File: src/rtl/uart_tx_serializer_if.sv
// rtl/uart_tx_serializer_if.sv - byte-send handshake and serial line bundle for the UART transmitter
interface uart_tx_serializer_if;
    logic       tx_write;
    logic [7:0] tx_bus;
    logic       tx_done;
    logic       tx;
    logic       tx_busy;
    logic       tx_overrun;

    modport master (
        output tx_write,
        output tx_bus,
        input  tx_done,
        input  tx,
        input  tx_busy,
        input  tx_overrun
    );

    modport slave (
        input  tx_write,
        input  tx_bus,
        output tx_done,
        output tx,
        output tx_busy,
        output tx_overrun
    );
endinterface

File: src/rtl/uart_tx_serializer.sv
// rtl/uart_tx_serializer.sv - UART frame serializer with a one-byte holding register
module uart_tx_serializer #(
    parameter int unsigned CLKS_PER_BIT = 5208,
    parameter int unsigned PARITY       = 0,
    parameter int unsigned STOP_BITS    = 1
) (
    input  logic                 clk,
    input  logic                 reset,
    uart_tx_serializer_if.slave  bus
);
    typedef enum logic [2:0] {S_IDLE, S_START, S_DATA, S_PARITY, S_STOP} state_t;

    localparam logic [15:0] BAUD_LAST = 16'(CLKS_PER_BIT - 1);
    localparam logic [2:0]  STOP_LAST = 3'(STOP_BITS - 1);
    localparam logic        ODD       = (PARITY == 2);

    state_t      state_q, state_d;
    logic [15:0] baud_q, baud_d;
    logic [2:0]  bit_q, bit_d;
    logic [7:0]  shift_q, shift_d;
    logic        par_q, par_d;
    logic [7:0]  hold_q, hold_d;
    logic        hold_valid_q, hold_valid_d;
    logic        tx_q, tx_d;
    logic        done_q, done_d;
    logic        busy_q, busy_d;
    logic        overrun_q, overrun_d;

    logic        bit_end;
    logic        load;
    logic        idle_write;
    logic [7:0]  load_byte;

    always_comb begin
        state_d      = state_q;
        baud_d       = baud_q;
        bit_d        = bit_q;
        shift_d      = shift_q;
        par_d        = par_q;
        hold_d       = hold_q;
        hold_valid_d = hold_valid_q;
        done_d       = 1'b0;
        overrun_d    = overrun_q;
        load         = 1'b0;
        load_byte    = hold_q;
        bit_end      = (baud_q == BAUD_LAST);
        // A write in the tx_done cycle is routed to the hold register even if the line is idle.
        idle_write   = bus.tx_write && (state_q == S_IDLE) && !hold_valid_q && !done_q;

        if (state_q != S_IDLE) begin
            baud_d = bit_end ? 16'd0 : baud_q + 16'd1;
        end

        unique case (state_q)
            S_IDLE: begin
                if (hold_valid_q) begin
                    load         = 1'b1;
                    hold_valid_d = 1'b0;
                end else if (idle_write) begin
                    load      = 1'b1;
                    load_byte = bus.tx_bus;
                end
            end
            S_START: begin
                if (bit_end) begin
                    state_d = S_DATA;
                    bit_d   = 3'd0;
                end
            end
            S_DATA: begin
                if (bit_end) begin
                    shift_d = {1'b0, shift_q[7:1]};
                    bit_d   = bit_q + 3'd1;
                    if (bit_q == 3'd7) begin
                        state_d = (PARITY != 0) ? S_PARITY : S_STOP;
                        bit_d   = 3'd0;
                    end
                end
            end
            S_PARITY: begin
                if (bit_end) begin
                    state_d = S_STOP;
                    bit_d   = 3'd0;
                end
            end
            S_STOP: begin
                if (bit_end) begin
                    bit_d = bit_q + 3'd1;
                    if (bit_q == STOP_LAST) begin
                        done_d = 1'b1;
                        if (hold_valid_q) begin
                            load         = 1'b1;
                            hold_valid_d = 1'b0;
                        end else begin
                            state_d = S_IDLE;
                            bit_d   = 3'd0;
                        end
                    end
                end
            end
            default: state_d = S_IDLE;
        endcase

        if (load) begin
            state_d = S_START;
            baud_d  = 16'd0;
            bit_d   = 3'd0;
            shift_d = load_byte;
            par_d   = (^load_byte) ^ ODD;
        end

        if (bus.tx_write && !idle_write) begin
            if (hold_valid_q) begin
                overrun_d = 1'b1;
            end else begin
                hold_d       = bus.tx_bus;
                hold_valid_d = 1'b1;
            end
        end

        // Line level follows the next state so tx is a clean flop output.
        unique case (state_d)
            S_START:  tx_d = 1'b0;
            S_DATA:   tx_d = shift_d[0];
            S_PARITY: tx_d = par_d;
            default:  tx_d = 1'b1;
        endcase

        busy_d = (state_q != S_IDLE) || hold_valid_q;
    end

    always_ff @(posedge clk or negedge reset) begin
        if (!reset) begin
            state_q      <= S_IDLE;
            baud_q       <= 16'd0;
            bit_q        <= 3'd0;
            shift_q      <= 8'd0;
            par_q        <= 1'b0;
            hold_q       <= 8'd0;
            hold_valid_q <= 1'b0;
            tx_q         <= 1'b1;
            done_q       <= 1'b0;
            busy_q       <= 1'b0;
            overrun_q    <= 1'b0;
        end else begin
            state_q      <= state_d;
            baud_q       <= baud_d;
            bit_q        <= bit_d;
            shift_q      <= shift_d;
            par_q        <= par_d;
            hold_q       <= hold_d;
            hold_valid_q <= hold_valid_d;
            tx_q         <= tx_d;
            done_q       <= done_d;
            busy_q       <= busy_d;
            overrun_q    <= overrun_d;
        end
    end

    assign bus.tx         = tx_q;
    assign bus.tx_done    = done_q;
    assign bus.tx_busy    = busy_q;
    assign bus.tx_overrun = overrun_q;
endmodule

File: src/flat_wrapper.sv
// flat-port wrapper written by rule: the top's interface ports become plain ports
module uart_tx_serializer_flat 
#(
    parameter int unsigned CLKS_PER_BIT = 5208,
    parameter int unsigned PARITY       = 0,
    parameter int unsigned STOP_BITS    = 1
)
  (clk, reset, bus_tx_write, bus_tx_bus, bus_tx_done, bus_tx, bus_tx_busy, bus_tx_overrun);
  uart_tx_serializer_if bus_i ();
  input  logic clk;
  input  logic reset;
  input wire logic [$bits(bus_i.tx_write)-1:0] bus_tx_write;
  input wire logic [$bits(bus_i.tx_bus)-1:0] bus_tx_bus;
  output wire logic [$bits(bus_i.tx_done)-1:0] bus_tx_done;
  output wire logic [$bits(bus_i.tx)-1:0] bus_tx;
  output wire logic [$bits(bus_i.tx_busy)-1:0] bus_tx_busy;
  output wire logic [$bits(bus_i.tx_overrun)-1:0] bus_tx_overrun;
  assign bus_i.tx_write = bus_tx_write;
  assign bus_i.tx_bus = bus_tx_bus;
  assign bus_tx_done = bus_i.tx_done;
  assign bus_tx = bus_i.tx;
  assign bus_tx_busy = bus_i.tx_busy;
  assign bus_tx_overrun = bus_i.tx_overrun;
  uart_tx_serializer #(.CLKS_PER_BIT(CLKS_PER_BIT), .PARITY(PARITY), .STOP_BITS(STOP_BITS)) u_core (.clk(clk), .reset(reset), .bus(bus_i));
endmodule
File: config.mk
export PLATFORM = asap7
export DESIGN_NAME = uart_tx_serializer_flat
export DESIGN_NICKNAME = d
export VERILOG_FILES = /design/src/rtl/uart_tx_serializer_if.sv /design/src/rtl/uart_tx_serializer.sv /design/src/flat_wrapper.sv
export SDC_FILE = /design/constraint.sdc
export NUM_CORES = 1
export LEC_CHECK = 0
export BUFFER_PORTS_ARGS = -buffer_cell BUFx3_ASAP7_75t_R
export CORE_MARGIN = 1
export CORE_UTILIZATION = 50
export CORNER = TC
export CTS_BUF_LIST = BUFx16f_ASAP7_75t_R
export DETAILED_ROUTE_END_ITERATION = 10
export PLACE_DENSITY = 0.77
export SLEW_MARGIN = 20
export SYNTH_ARGS = -nofsm -noshare
export SYNTH_HDL_FRONTEND = slang
export SYNTH_SLANG_ARGS = --single-unit
File: constraint.sdc
# times in ps, capacitances in fF
create_clock -name clk -period 290 [get_ports clk]
set_input_delay 0 -clock clk [delete_from_list [all_inputs] [get_ports clk]]
set_output_delay 0 -clock clk [all_outputs]
set_load 5 [all_outputs]
File: asap7_excerpts/config.mk
# Some lines of asap7/config.mk
# A value set with ?= is a default, which the design's own settings replace.
export DONT_USE_CELLS          = *x1p*_ASAP7* *xp*_ASAP7*
export DONT_USE_CELLS          += SDF* ICG*
export MIN_ROUTING_LAYER       ?= M2
export MIN_CLK_ROUTING_LAYER   ?= M4
export MAX_ROUTING_LAYER       ?= M7
File: asap7_excerpts/tech.lef
# Some lines of asap7/lef/asap7_tech_1x_201209.lef
LAYER M2
  TYPE ROUTING ;
  DIRECTION HORIZONTAL ;
  WIDTH 0.018 ;
  PITCH 0.045 0.036 ;
END M2
LAYER M3
  TYPE ROUTING ;
  DIRECTION VERTICAL ;
  PITCH 0.036 ;
  WIDTH 0.018 ;
END M3
LAYER M4
  TYPE ROUTING ;
  DIRECTION HORIZONTAL ;
  PITCH 0.048 ;
  WIDTH 0.024 ;
END M4
LAYER M5
  TYPE ROUTING ;
  DIRECTION VERTICAL ;
  PITCH 0.048 ;
  WIDTH 0.024 ;
END M5
LAYER M6
  TYPE ROUTING ;
  DIRECTION HORIZONTAL ;
  PITCH 0.064 ;
  WIDTH 0.032 ;
END M6
LAYER M7
  TYPE ROUTING ;
  DIRECTION VERTICAL ;
  PITCH 0.064 ;
  WIDTH 0.032 ;
  TYPE ROUTING ;
  DIRECTION VERTICAL ;
END M7
# Some lines of asap7/lef/asap7sc7p5t_28_R_1x_220121a.lef
SITE asap7sc7p5t
  CLASS CORE ;
  SIZE 0.054 BY 0.270 ;
END asap7sc7p5t
File: asap7_excerpts/setRC.tcl
# Some lines of asap7/setRC.tcl
# Resistance in kohm and capacitance in fF, per um of wire. Final timing uses extracted values instead.
set_layer_rc -layer M2 -resistance 4.62311E-02 -capacitance 1.84542E-01
set_layer_rc -layer M3 -resistance 3.63251E-02 -capacitance 1.53955E-01
set_layer_rc -layer M4 -resistance 2.03083E-02 -capacitance 1.89434E-01
set_layer_rc -layer M5 -resistance 1.93005E-02 -capacitance 1.71593E-01
set_layer_rc -layer M6 -resistance 1.18619E-02 -capacitance 1.76146E-01
set_layer_rc -layer M7 -resistance 1.25311E-02 -capacitance 1.47030E-01
set_wire_rc -signal -resistance 3.23151E-02 -capacitance 1.73323E-01
set_wire_rc -clock -resistance 5.13971E-02 -capacitance 1.44549E-01
File: asap7_excerpts/cells.lib
/* An excerpt, not the whole library; the values are those that the flow read. Cells: for some kinds
   of gate, the type with the most instances after synthesis. It also covers part of the worst setup
   path after layout. Delay tables are given for some arcs of that path. Further tables are
   examples, with their first few index points only. All files have the units and conditions of the
   first. Everything else is left out. */
/* asap7/lib/NLDM/asap7sc7p5t_AO_RVT_TT_nldm_211120.lib.gz */
library (asap7sc7p5t_AO_RVT_TT_nldm_211120) {
  delay_model : table_lookup;
  capacitive_load_unit (1,ff);
  leakage_power_unit : "1pW";
  time_unit : "1ps";
  voltage_unit : "1V";
  input_threshold_pct_fall : 50;
  input_threshold_pct_rise : 50;
  nom_temperature : 25;
  nom_voltage : 0.7;
  output_threshold_pct_fall : 50;
  output_threshold_pct_rise : 50;
  slew_lower_threshold_pct_fall : 10;
  slew_lower_threshold_pct_rise : 10;
  slew_upper_threshold_pct_fall : 90;
  slew_upper_threshold_pct_rise : 90;
  operating_conditions (PVT_0P7V_25C) {
    process : 1;
    temperature : 25;
    voltage : 0.7;
  }
  cell (AO21x1_ASAP7_75t_R) {
    area : 0.08748;
    leakage_power () {
      value : 121.333;
    }
    pin (Y) {
      direction : output;
      function : "(A1 * A2) + (B)";
    }
    pin (A1) {
      direction : input;
      capacitance : 0.556025;
    }
    pin (A2) {
      direction : input;
      capacitance : 0.57002;
    }
    pin (B) {
      direction : input;
      capacitance : 0.570737;
    }
  }
}
/* asap7/lib/NLDM/asap7sc7p5t_INVBUF_RVT_TT_nldm_220122.lib.gz */
library (asap7sc7p5t_INVBUF_RVT_TT_nldm_211120) {
  cell (INVx1_ASAP7_75t_R) {
    area : 0.04374;
    leakage_power () {
      value : 51.1588;
    }
    pin (Y) {
      direction : output;
      function : "!A";
    }
    pin (A) {
      direction : input;
      capacitance : 0.619928;
    }
  }
}
/* asap7/lib/NLDM/asap7sc7p5t_SEQ_RVT_TT_nldm_220123.lib */
library (asap7sc7p5t_SEQ_RVT_TT_nldm_220123) {
  power_lut_template (passive_power_template_7x1) {
    variable_1 : input_transition_time;
  }
  cell (DFFASRHQNx1_ASAP7_75t_R) {
    area : 0.37908;
    leakage_power () {
      value : 288.555;
    }
    pin (QN) {
      direction : output;
      function : "IQN";
    }
    pin (CLK) {
      direction : input;
      capacitance : 0.462899;
      internal_power () {
        when : "(!D * !RESETN * !SETN * !QN)";
        rise_power (passive_power_template_7x1) {
          index_1 ("5, 10, 20");
          values ( \
            "0.267014, 0.264108, 0.259228" \
          );
        }
      }
    }
    pin (D) {
      direction : input;
      capacitance : 0.561679;
    }
    pin (RESETN) {
      direction : input;
      capacitance : 0.73979;
    }
    pin (SETN) {
      direction : input;
      capacitance : 1.07945;
    }
    ff (IQN,IQNN) {
      clear : "!SETN";
      clocked_on : "CLK";
      next_state : "!D";
      preset : "!RESETN";
    }
  }
}
/* asap7/lib/NLDM/asap7sc7p5t_SIMPLE_RVT_TT_nldm_211120.lib.gz */
library (asap7sc7p5t_SIMPLE_RVT_TT_nldm_211120) {
  lu_table_template (delay_template_7x7_x1) {
    variable_1 : input_net_transition;
    variable_2 : total_output_net_capacitance;
  }
  power_lut_template (power_template_7x7_x1) {
    variable_1 : input_transition_time;
    variable_2 : total_output_net_capacitance;
  }
  cell (AND2x4_ASAP7_75t_R) {
    area : 0.1458;
    pin (Y) {
      direction : output;
      function : "(A * B)";
      timing () {
        related_pin : "B";
        timing_sense : positive_unate;
        timing_type : combinational;
        cell_rise (delay_template_7x7_x1) {
          index_1 ("5, 10, 20, 40, 80, 160, 320");
          index_2 ("2.88, 5.76, 11.52, 23.04, 46.08, 92.16, 184.32");
          values ( \
            "18.6756, 22.2682, 28.5449, 40.2857, 63.2685, 109.031, 200.424", \
            "20.1789, 23.7591, 30.0405, 41.7883, 64.7817, 110.548, 201.936", \
            "23.3771, 26.9482, 33.2286, 44.9868, 67.9941, 113.772, 205.17", \
            "28.2726, 31.9331, 38.3142, 50.109, 73.11, 118.879, 210.289", \
            "34.775, 38.4717, 44.768, 56.6828, 79.77, 125.643, 216.998", \
            "43.2358, 47.1337, 53.5716, 65.3114, 88.4222, 134.665, 225.958", \
            "53.4335, 57.8262, 64.5998, 76.3532, 99.2799, 145.099, 236.736" \
          );
        }
      }
    }
    pin (A) {
      direction : input;
      capacitance : 1.02282;
    }
    pin (B) {
      direction : input;
      capacitance : 0.986417;
    }
  }
  cell (NAND2x1_ASAP7_75t_R) {
    area : 0.08748;
    leakage_power () {
      value : 91.2355;
    }
    pin (Y) {
      direction : output;
      function : "(!A) + (!B)";
      internal_power () {
        related_pin : "B";
        rise_power (power_template_7x7_x1) {
          index_1 ("5, 10");
          index_2 ("0.72, 1.44, 2.88");
          values ( \
            "0.193895, 0.201608, 0.207855", \
            "0.186267, 0.19231, 0.1993" \
          );
        }
      }
    }
    pin (A) {
      direction : input;
      capacitance : 0.990183;
    }
    pin (B) {
      direction : input;
      capacitance : 0.990331;
    }
  }
  cell (OR4x1_ASAP7_75t_R) {
    area : 0.10206;
    pin (Y) {
      direction : output;
      function : "(A) + (B) + (C) + (D)";
      timing () {
        related_pin : "D";
        timing_sense : positive_unate;
        timing_type : combinational;
        cell_fall (delay_template_7x7_x1) {
          index_1 ("5, 10, 20, 40, 80, 160, 320");
          index_2 ("0.72, 1.44, 2.88, 5.76, 11.52, 23.04, 46.08");
          values ( \
            "36.674, 40.7448, 47.3437, 58.3922, 78.1093, 115.792, 190.54", \
            "37.6846, 41.7428, 48.3407, 59.393, 79.099, 116.809, 191.546", \
            "39.549, 43.6281, 50.2253, 61.2706, 80.98, 118.685, 193.412", \
            "42.9612, 47.0284, 53.5922, 64.6341, 84.3385, 122.039, 196.768", \
            "47.8582, 52.0525, 58.8766, 70.0989, 89.9795, 127.712, 202.461", \
            "54.7942, 59.236, 66.3184, 77.8726, 98.0583, 136.125, 210.858", \
            "65.7483, 70.5089, 78.165, 90.1969, 110.737, 148.931, 224.166" \
          );
        }
      }
    }
    pin (A) {
      direction : input;
      capacitance : 0.596175;
    }
    pin (B) {
      direction : input;
      capacitance : 0.551855;
    }
    pin (C) {
      direction : input;
      capacitance : 0.547777;
    }
    pin (D) {
      direction : input;
      capacitance : 0.567232;
    }
  }
}
## After elaboration in Yosys (flattened, before gate mapping)

Index checks and enable logic that the tools add are counted.

| word-level totals | value |
|---|---|
| flip-flop bits (word level) | 44 |
| output and inout port bits | 4 |

| operators by class | value |
|---|---|
| bitwise gates (word level) | 1 |
| add/sub/neg operators | 2 |
| equality and inequality tests | 12 |
| muxes and demuxes | 42 |
| reductions and logical operators | 21 |

Operator list:

| cell | count |
|---|---|
| 2-to-1 mux 16 bit | 3 |
| 2-to-1 mux 8 bit | 6 |
| 2-to-1 mux 3 bit | 15 |
| adder 16 x 1 -> 16 bit (second input constant) | 1 |
| == test 16 x 13 -> 1 bit (second input constant) | 1 |
| case mux 3 bit (5 select lines) | 1 |
| 2-to-1 mux 1 bit | 13 |
| == test 3 x 2 -> 1 bit (second input constant) | 4 |
| inequality test 3 x 1 -> 1 bit (second input constant) | 3 |
| case mux 3 bit (3 select lines) | 1 |
| XOR reduction 8 bit | 1 |
| == test 3 x 1 -> 1 bit (second input constant) | 2 |
| == test 3 bit (second input constant) | 2 |
| zero test 3 bit | 2 |
| AND reduction 2 bit | 3 |
| nonzero test 2 bit | 3 |
| logical AND 1 bit | 4 |
| case mux 1 bit (2 select lines) | 2 |
| AND reduction 4 bit | 1 |
| nonzero test 4 bit | 1 |
| adder 3 x 1 -> 3 bit (second input constant) | 1 |
| zero test 1 bit | 3 |
| case mux 1 bit (3 select lines) | 1 |
| nonzero test 3 bit | 1 |
| 3 further kinds | 3 |

## Logic depth before layout (Yosys ltp)

| depth | value |
|---|---|
| depth in word-level cells | 10 |
| depth in mapped cells | 8 |
| gate-level depth less buffers | 6 |

## Worst setup path before layout

No wires, ideal clock.

| timing path | value |
|---|---|
| kind | flip-flop to flip-flop |
| start point | reg u_core.baud_q[10] |
| end point | reg u_core.baud_q[15] |
| slack | -2.5 ps |
| data required time | 271.5 ps |
| stages on the path, launching flop included | 7 |
| arrival time | 274.0 ps |
| buffers on the path | 0 |
| path through | DFFASRHQNx1 > OR5x1 > OR4x1 > NOR2x1 > AND3x1 > XNOR2x1 > AND2x4 |

| on the way | value |
|---|---|
| word-level cells in the longest chain between the ends | 4 |
| elaborated cells on any way between the ends | 8 |
| those cells by class | add/sub (1); eq/ne (1); mux (5); reduce/logical (1) |

RTL lines:

| item | line | source |
|---|---|---|
| start, declared | uart_tx_serializer.sv:18 | `logic [15:0] baud_q, baud_d;` |
| start signal, assigned | uart_tx_serializer.sv:147 | `baud_q <= baud_d;` |
| adder 16 x 1 -> 16 bit or == test 16 x 13 -> 1 bit (tied branches) | uart_tx_serializer.sv:51, uart_tx_serializer.sv:46 |  |
| 2-to-1 mux 16 bit or 2-to-1 mux 1 bit (tied branches) | uart_tx_serializer.sv:51, uart_tx_serializer.sv:87 |  |
| 2-to-1 mux 16 bit or case mux 1 bit (2 select lines) (tied branches) | uart_tx_serializer.sv:50, uart_tx_serializer.sv:54 |  |
| 2-to-1 mux 16 bit or nonzero test 2 bit (tied branches) | -- |  |

Parallel ways exist; a longest one is shown, timed or not. The select of a mux whose other input is x is not followed.
A chain may end at the register's enable or synchronous reset.

## Final worst setup path

| timing path | value |
|---|---|
| start point | reg u_core.baud_q[9] |
| end point | reg u_core.baud_q[15] |

The elaborated chain is that of the path after synthesis.

## Use of the excerpt's cells after synthesis

Cells by type:

| cell | count | total area (µm²) |
|---|---|---|
| DFFASRHQNx1 | 44 | 16.680 |
| INVx1 | 26 | 1.137 |
| NAND2x1 | 23 | 2.012 |
| AO21x1 | 21 | 1.837 |
| OR4x1 | 5 | 0.510 |
| AND2x4 | 3 | 0.437 |
| types not in the excerpt (31) | 129 | 14.755 |
| total | 251 | 37.369 |

## Cell delays on the worst setup path of the routed design

With extracted wires. A load is pins plus wire; the timer also models wire resistance, so a delay can differ from the table's value at that load.

| launch | value |
|---|---|
| kind | flip-flop to flip-flop |
| clock arrival at the launching flip-flop | 40.7 ps |

Arc by arc:

| cell | pins | edges | input wire delay (ps) | input transition (ps) | load capacitance (fF) | arc delay (ps) |
|---|---|---|---|---|---|---|
| DFFASRHQNx1 | CLK to QN | rise to fall | 0.0 | 11.7 | 2.30 | 65.7 |
| OR5x1 | D to Y | fall to fall | 0.3 | 34.7 | 2.52 | 60.3 |
| OR4x1 | D to Y | fall to fall | 0.2 | 29.8 | 1.88 | 47.3 |
| NOR2x1 | B to Y | fall to rise | 0.2 | 22.7 | 1.46 | 16.5 |
| AND3x1 | B to Y | rise to rise | 0.1 | 20.2 | 1.53 | 30.5 |
| XNOR2x1 | B to Y | rise to rise | 0.1 | 19.7 | 1.12 | 23.9 |
| AND2x4 | B to Y | rise to rise | 0.1 | 17.8 | 0.64 | 19.9 |

| at the end point | value |
|---|---|
| arrival time | 305.7 ps |
| data required time | 312.7 ps |
| slack | 7.0 ps |

==> results.txt <==
----------------------------------------------------
[Global routing]
  Vias in the first global route ... 2479
  Global-route wire length before repair ... 1.08 mm
  Global routing usage summed across all routing layers ... 0.0740
  Remaining global-route overflow ... 0
  Largest net degree at the start of global routing ... 37

[Synth]
  Synth cell types ... 37
  Count of mapped cells out of synthesis ... 251
  Synthesis-stage register bit count ... 44
  Post-synth top area cell ... DFFASRHQNx1_ASAP7_75t_R
  Share of the yosys chip area belonging to registers ... 0.446
  Leading cell type by number of instances after synthesis ... DFFASRHQNx1_ASAP7_75t_R
  Post-Syn Area per Cell ... 0.149 um^2
  Yosys synthesis warning count ... 1
  Fraction of registers with async set/reset ... 1.00
  Predominant post-synthesis flop cell ... DFFASRHQNx1_ASAP7_75t_R
  Combined area of all synthesized cells ... 37.4 um^2
  Share of the synthesized area in the top cell type ... 0.446
  Biggest area contributors in the synthesized netlist ... DFFASRHQNx1_ASAP7_75t_R (45%), NAND2x1_ASAP7_75t_R (5.4%), XNOR2x2_ASAP7_75t_R (5.2%)
  Most instantiated cells after synthesis ... DFFASRHQNx1_ASAP7_75t_R (44), INVx1_ASAP7_75t_R (26), NAND2x1_ASAP7_75t_R (23), AO21x1_ASAP7_75t_R (21), NOR2x1_ASAP7_75t_R (19)

[STA]
  Worst setup margin ... 7.00 ps
  Final hold vios ... 0
  Maximum clock rate ... 3530 MHz
  Worst Hold Margin ... approximately 0.23 ps
  Total count of max-transition violations in the final report ... 0
  Slew HR ... 0.501
  Worst-case clock skew ... 2.75 ps
  Crit path time final ... 283 ps
  Worst Tran Pin Value ... between 150 and 200 ps
  Number of failing setup endpoints in the final timing report ... 0
  Fin crit share ... 0.976
  Unrepaired setup endpoints after global routing ... no

[Power]
  Switching Share ... 0.249
  Switching power total ... 0.0000868 W
  Combinational cell fraction of total power ... 0.065
  Total power divided by cell area ... between 7000 and 8000 nW/um^2
  Leakage power ... around 44 nW
  Final Power ... 0.000349 W
  Flop pwr share ... 0.369
  IR drop worst, VDD ... 3.89 mV
  Clk network pwr share ... 0.566
  Internal Pwr Total ... approximately 0.00026 W

[Setup path]
  Biggest fanout along the worst timing path ... 3
  Setup crit end kind ... register
  Cell breakdown of the critical path ... OR5x1 > OR4x1 > NOR2x1 > AND3x1 > XNOR2x1 > AND2x4
  Worst r2r src ... u_core.baud_q[9]$_DFFE_PN0P_
  CP arrival ... 306 ps
  Critical path origin ... u_core.baud_q[9]$_DFFE_PN0P_
  Startpoint kind of the worst setup timing path ... register
  Critical path's slowest cell ... DFFASRHQNx1_ASAP7_75t_R
  Crit path largest cell delay ... 66 ps
  Kind of cell adding the most delay to the critical path ... simple AND/OR/NAND/NOR gates
  Classification of the worst setup path ... reg2reg
  Critical Path RT ... 313 ps
  Buffer and inverter count on the worst path ... 0

[Clock tree]
  Clk root buf ... BUFx16f_ASAP7_75t_R
  Number of buffers created by CTS ... 5
  TritonCTS clock tree ... done
  Number of levels the H-tree was split into ... 2
  Clock latency of the later-clocked register in the worst-skew pair ... 41 ps
  Clock slew at the register clock pins of the worst setup and hold paths ... 12 ps
  Max clock buf depth ... 2
  Clock tree sinks ... 44

[Placed design]
  Dpl ws ... 2.99 ps
  Placed cell areas ... roughly 44 um^2
  HPWL Detailed ... about 460 um
  IO Port Bufs ... 14
  GP Congestion ... 0.586

[Finish]
  Core utilization of the finished layout ... 0.656
  Antenna diode instance count ... 0
  Post-layout nets ... 364
  Final-layout fill cell count ... 394
  Fraction of final layout cells with drive strength greater than 1 ... 0.350
  Final std cell area, no fill ... approximately 47 um^2
  Layout area overhead ... 26.2%

[Die]
  Starting Density ... 0.520
  Die Area ... 113 um^2
  Die boundary height ... 10.6 um
  Number of rows in the core area ... 31
  Top-level I/O count ... 15
  X dimension of the die ... about 11 um
  Floorplan Core Area ... approximately 72 um^2

[Flow run]
  Max Cap Violations ... 0

[Route]
  ANT nets after route ... 0
  WL per Instance ... 1.53 um
  Per-cell via count in the routed design ... a little over 6
  DR iter-0 viols ... 42
  Number of optimization iterations in the first detailed-route pass ... 2
  DRC violations left ... 0
  Routed Wire Length ... 635 um
  Count of vias placed by the detailed router ... about 2600

[Run status]
  Result of the run ... completed

[Worst hold path]
  Worst Min Path Start ... bus_tx_bus[6]
  Hold Path Class ... in2reg

----------------------------------------------------
worst min-delay path: cells and delay by family:
kind	cells	cell delay, ps
buffers and inverters	2	33
AOI/OAI and AO/OA	1	20
final timing paths:
check	end	slack, ps	cells past startpoint
setup / recovery	u_core.baud_q[15]$_DFFE_PN0P_	7	6
hold / removal	u_core.hold_q[6]$_DFFE_PN0P_	0.2	3
setup reg to reg	u_core.baud_q[15]$_DFFE_PN0P_	7	6
hold reg to reg	u_core.bus.tx_overrun$_DFFE_PN0P_	68	2
max in group asynchronous	u_core.bit_q[1]$_DFFE_PN0P_	185	5
min in group asynchronous	u_core.state_q[0]$_DFF_PN0_	3	4
cells by family (layout without fill, tap and decap cells):
family | after synthesis | count (layout) | share of synthesized area
AND/OR/NAND/NOR | 95 | 95 | 0.242
AO/OA/AOI/OAI | 59 | 59 | 0.179
buffers and inverters | 34 | 94 | 0.0538
flip-flops | 44 | 44 | 0.446
XOR/XNOR | 18 | 18 | 0.0780
other | 1 | 44 | 0.00117
sequential cells by signal (all words and copies together) (netlist names), 3 cells and up:
signal,flops
u_core.state_q,3
u_core.hold_q,8
u_core.shift_q,8
u_core.bit_q,3
u_core.baud_q,16
repair_timing:
action                                  4_1_cts  5_1_grt
setup buffers                                 0        1
endpoints found under the setup margin        0       10
hold buffers                                 20        0
resized for setup                             0        1
hold endpoints to repair                     52        0
cells in the final DEF (no fill, tap or decap), drive strengths merged:
master,synthesis,final
AO211,1,1
OR2,5,5
AND2,13,13
OA221,1,1
OA21,5,5
OAI21,6,6
XNOR2,13,13
NAND2,23,23
NOR3,1,1
NOR2,20,20
OR5,1,1
XOR2,5,5
AND3,16,16
AO21,22,22
AOI21,4,4
BUF,8,65
AO22,1,1
AOI211,1,1
OR4,5,5
AND4,6,6
INV,26,29
AND5,2,2
AO32,2,2
OR3,3,3
OA211,10,10
TIEHI,1,44
DFFASRHQN,44,44
AO221,6,6
layer usage:
layer	part of all wire	up-vias	wire, um	global-route usage
M1	-	1014	-	-
M2	0.39	1418	248	0.158
M3	0.52	114	332	0.161
M4	0.065	17	41	0.0206
M5	0.020	0	13	0.0188
M6	0	0	0	0
M7	0	-	0	0
power groups by stage:
stage,Sequential [W],Combinational [W],Clock (W)
2_1_floorplan,0.000131,0.00000982,0
3_3_place_gp,0.000131,0.0000179,0
3_5_place_dp,0.000131,0.0000180,0
4_1_cts,0.000129,0.0000225,0.000199
5_1_grt,0.000128,0.0000241,0.000204
6_report,0.000129,0.0000227,0.000197
per-stage QoR:
step           TNS, ps  std cells
3_3_place_gp         0        387
3_5_place_dp         0        387
5_1_grt              0        416
4_1_cts              0        415
2_1_floorplan    -2.54        294
6_report             0        416
area by class of cell:
type	instances	area (um^2)	share of cell area
sequential	44	16.7	0.354
clock buffer	5	1.60	0.0340
tie	44	1.92	0.0408
tap	62	1.81	0.0383
clock inverter	3	0.219	0.00464
inverter	26	1.14	0.0241
timing repair buffer	60	5.13	0.109
multi-input combinational	172	18.6	0.395
(Power assumes the default switching activity.)
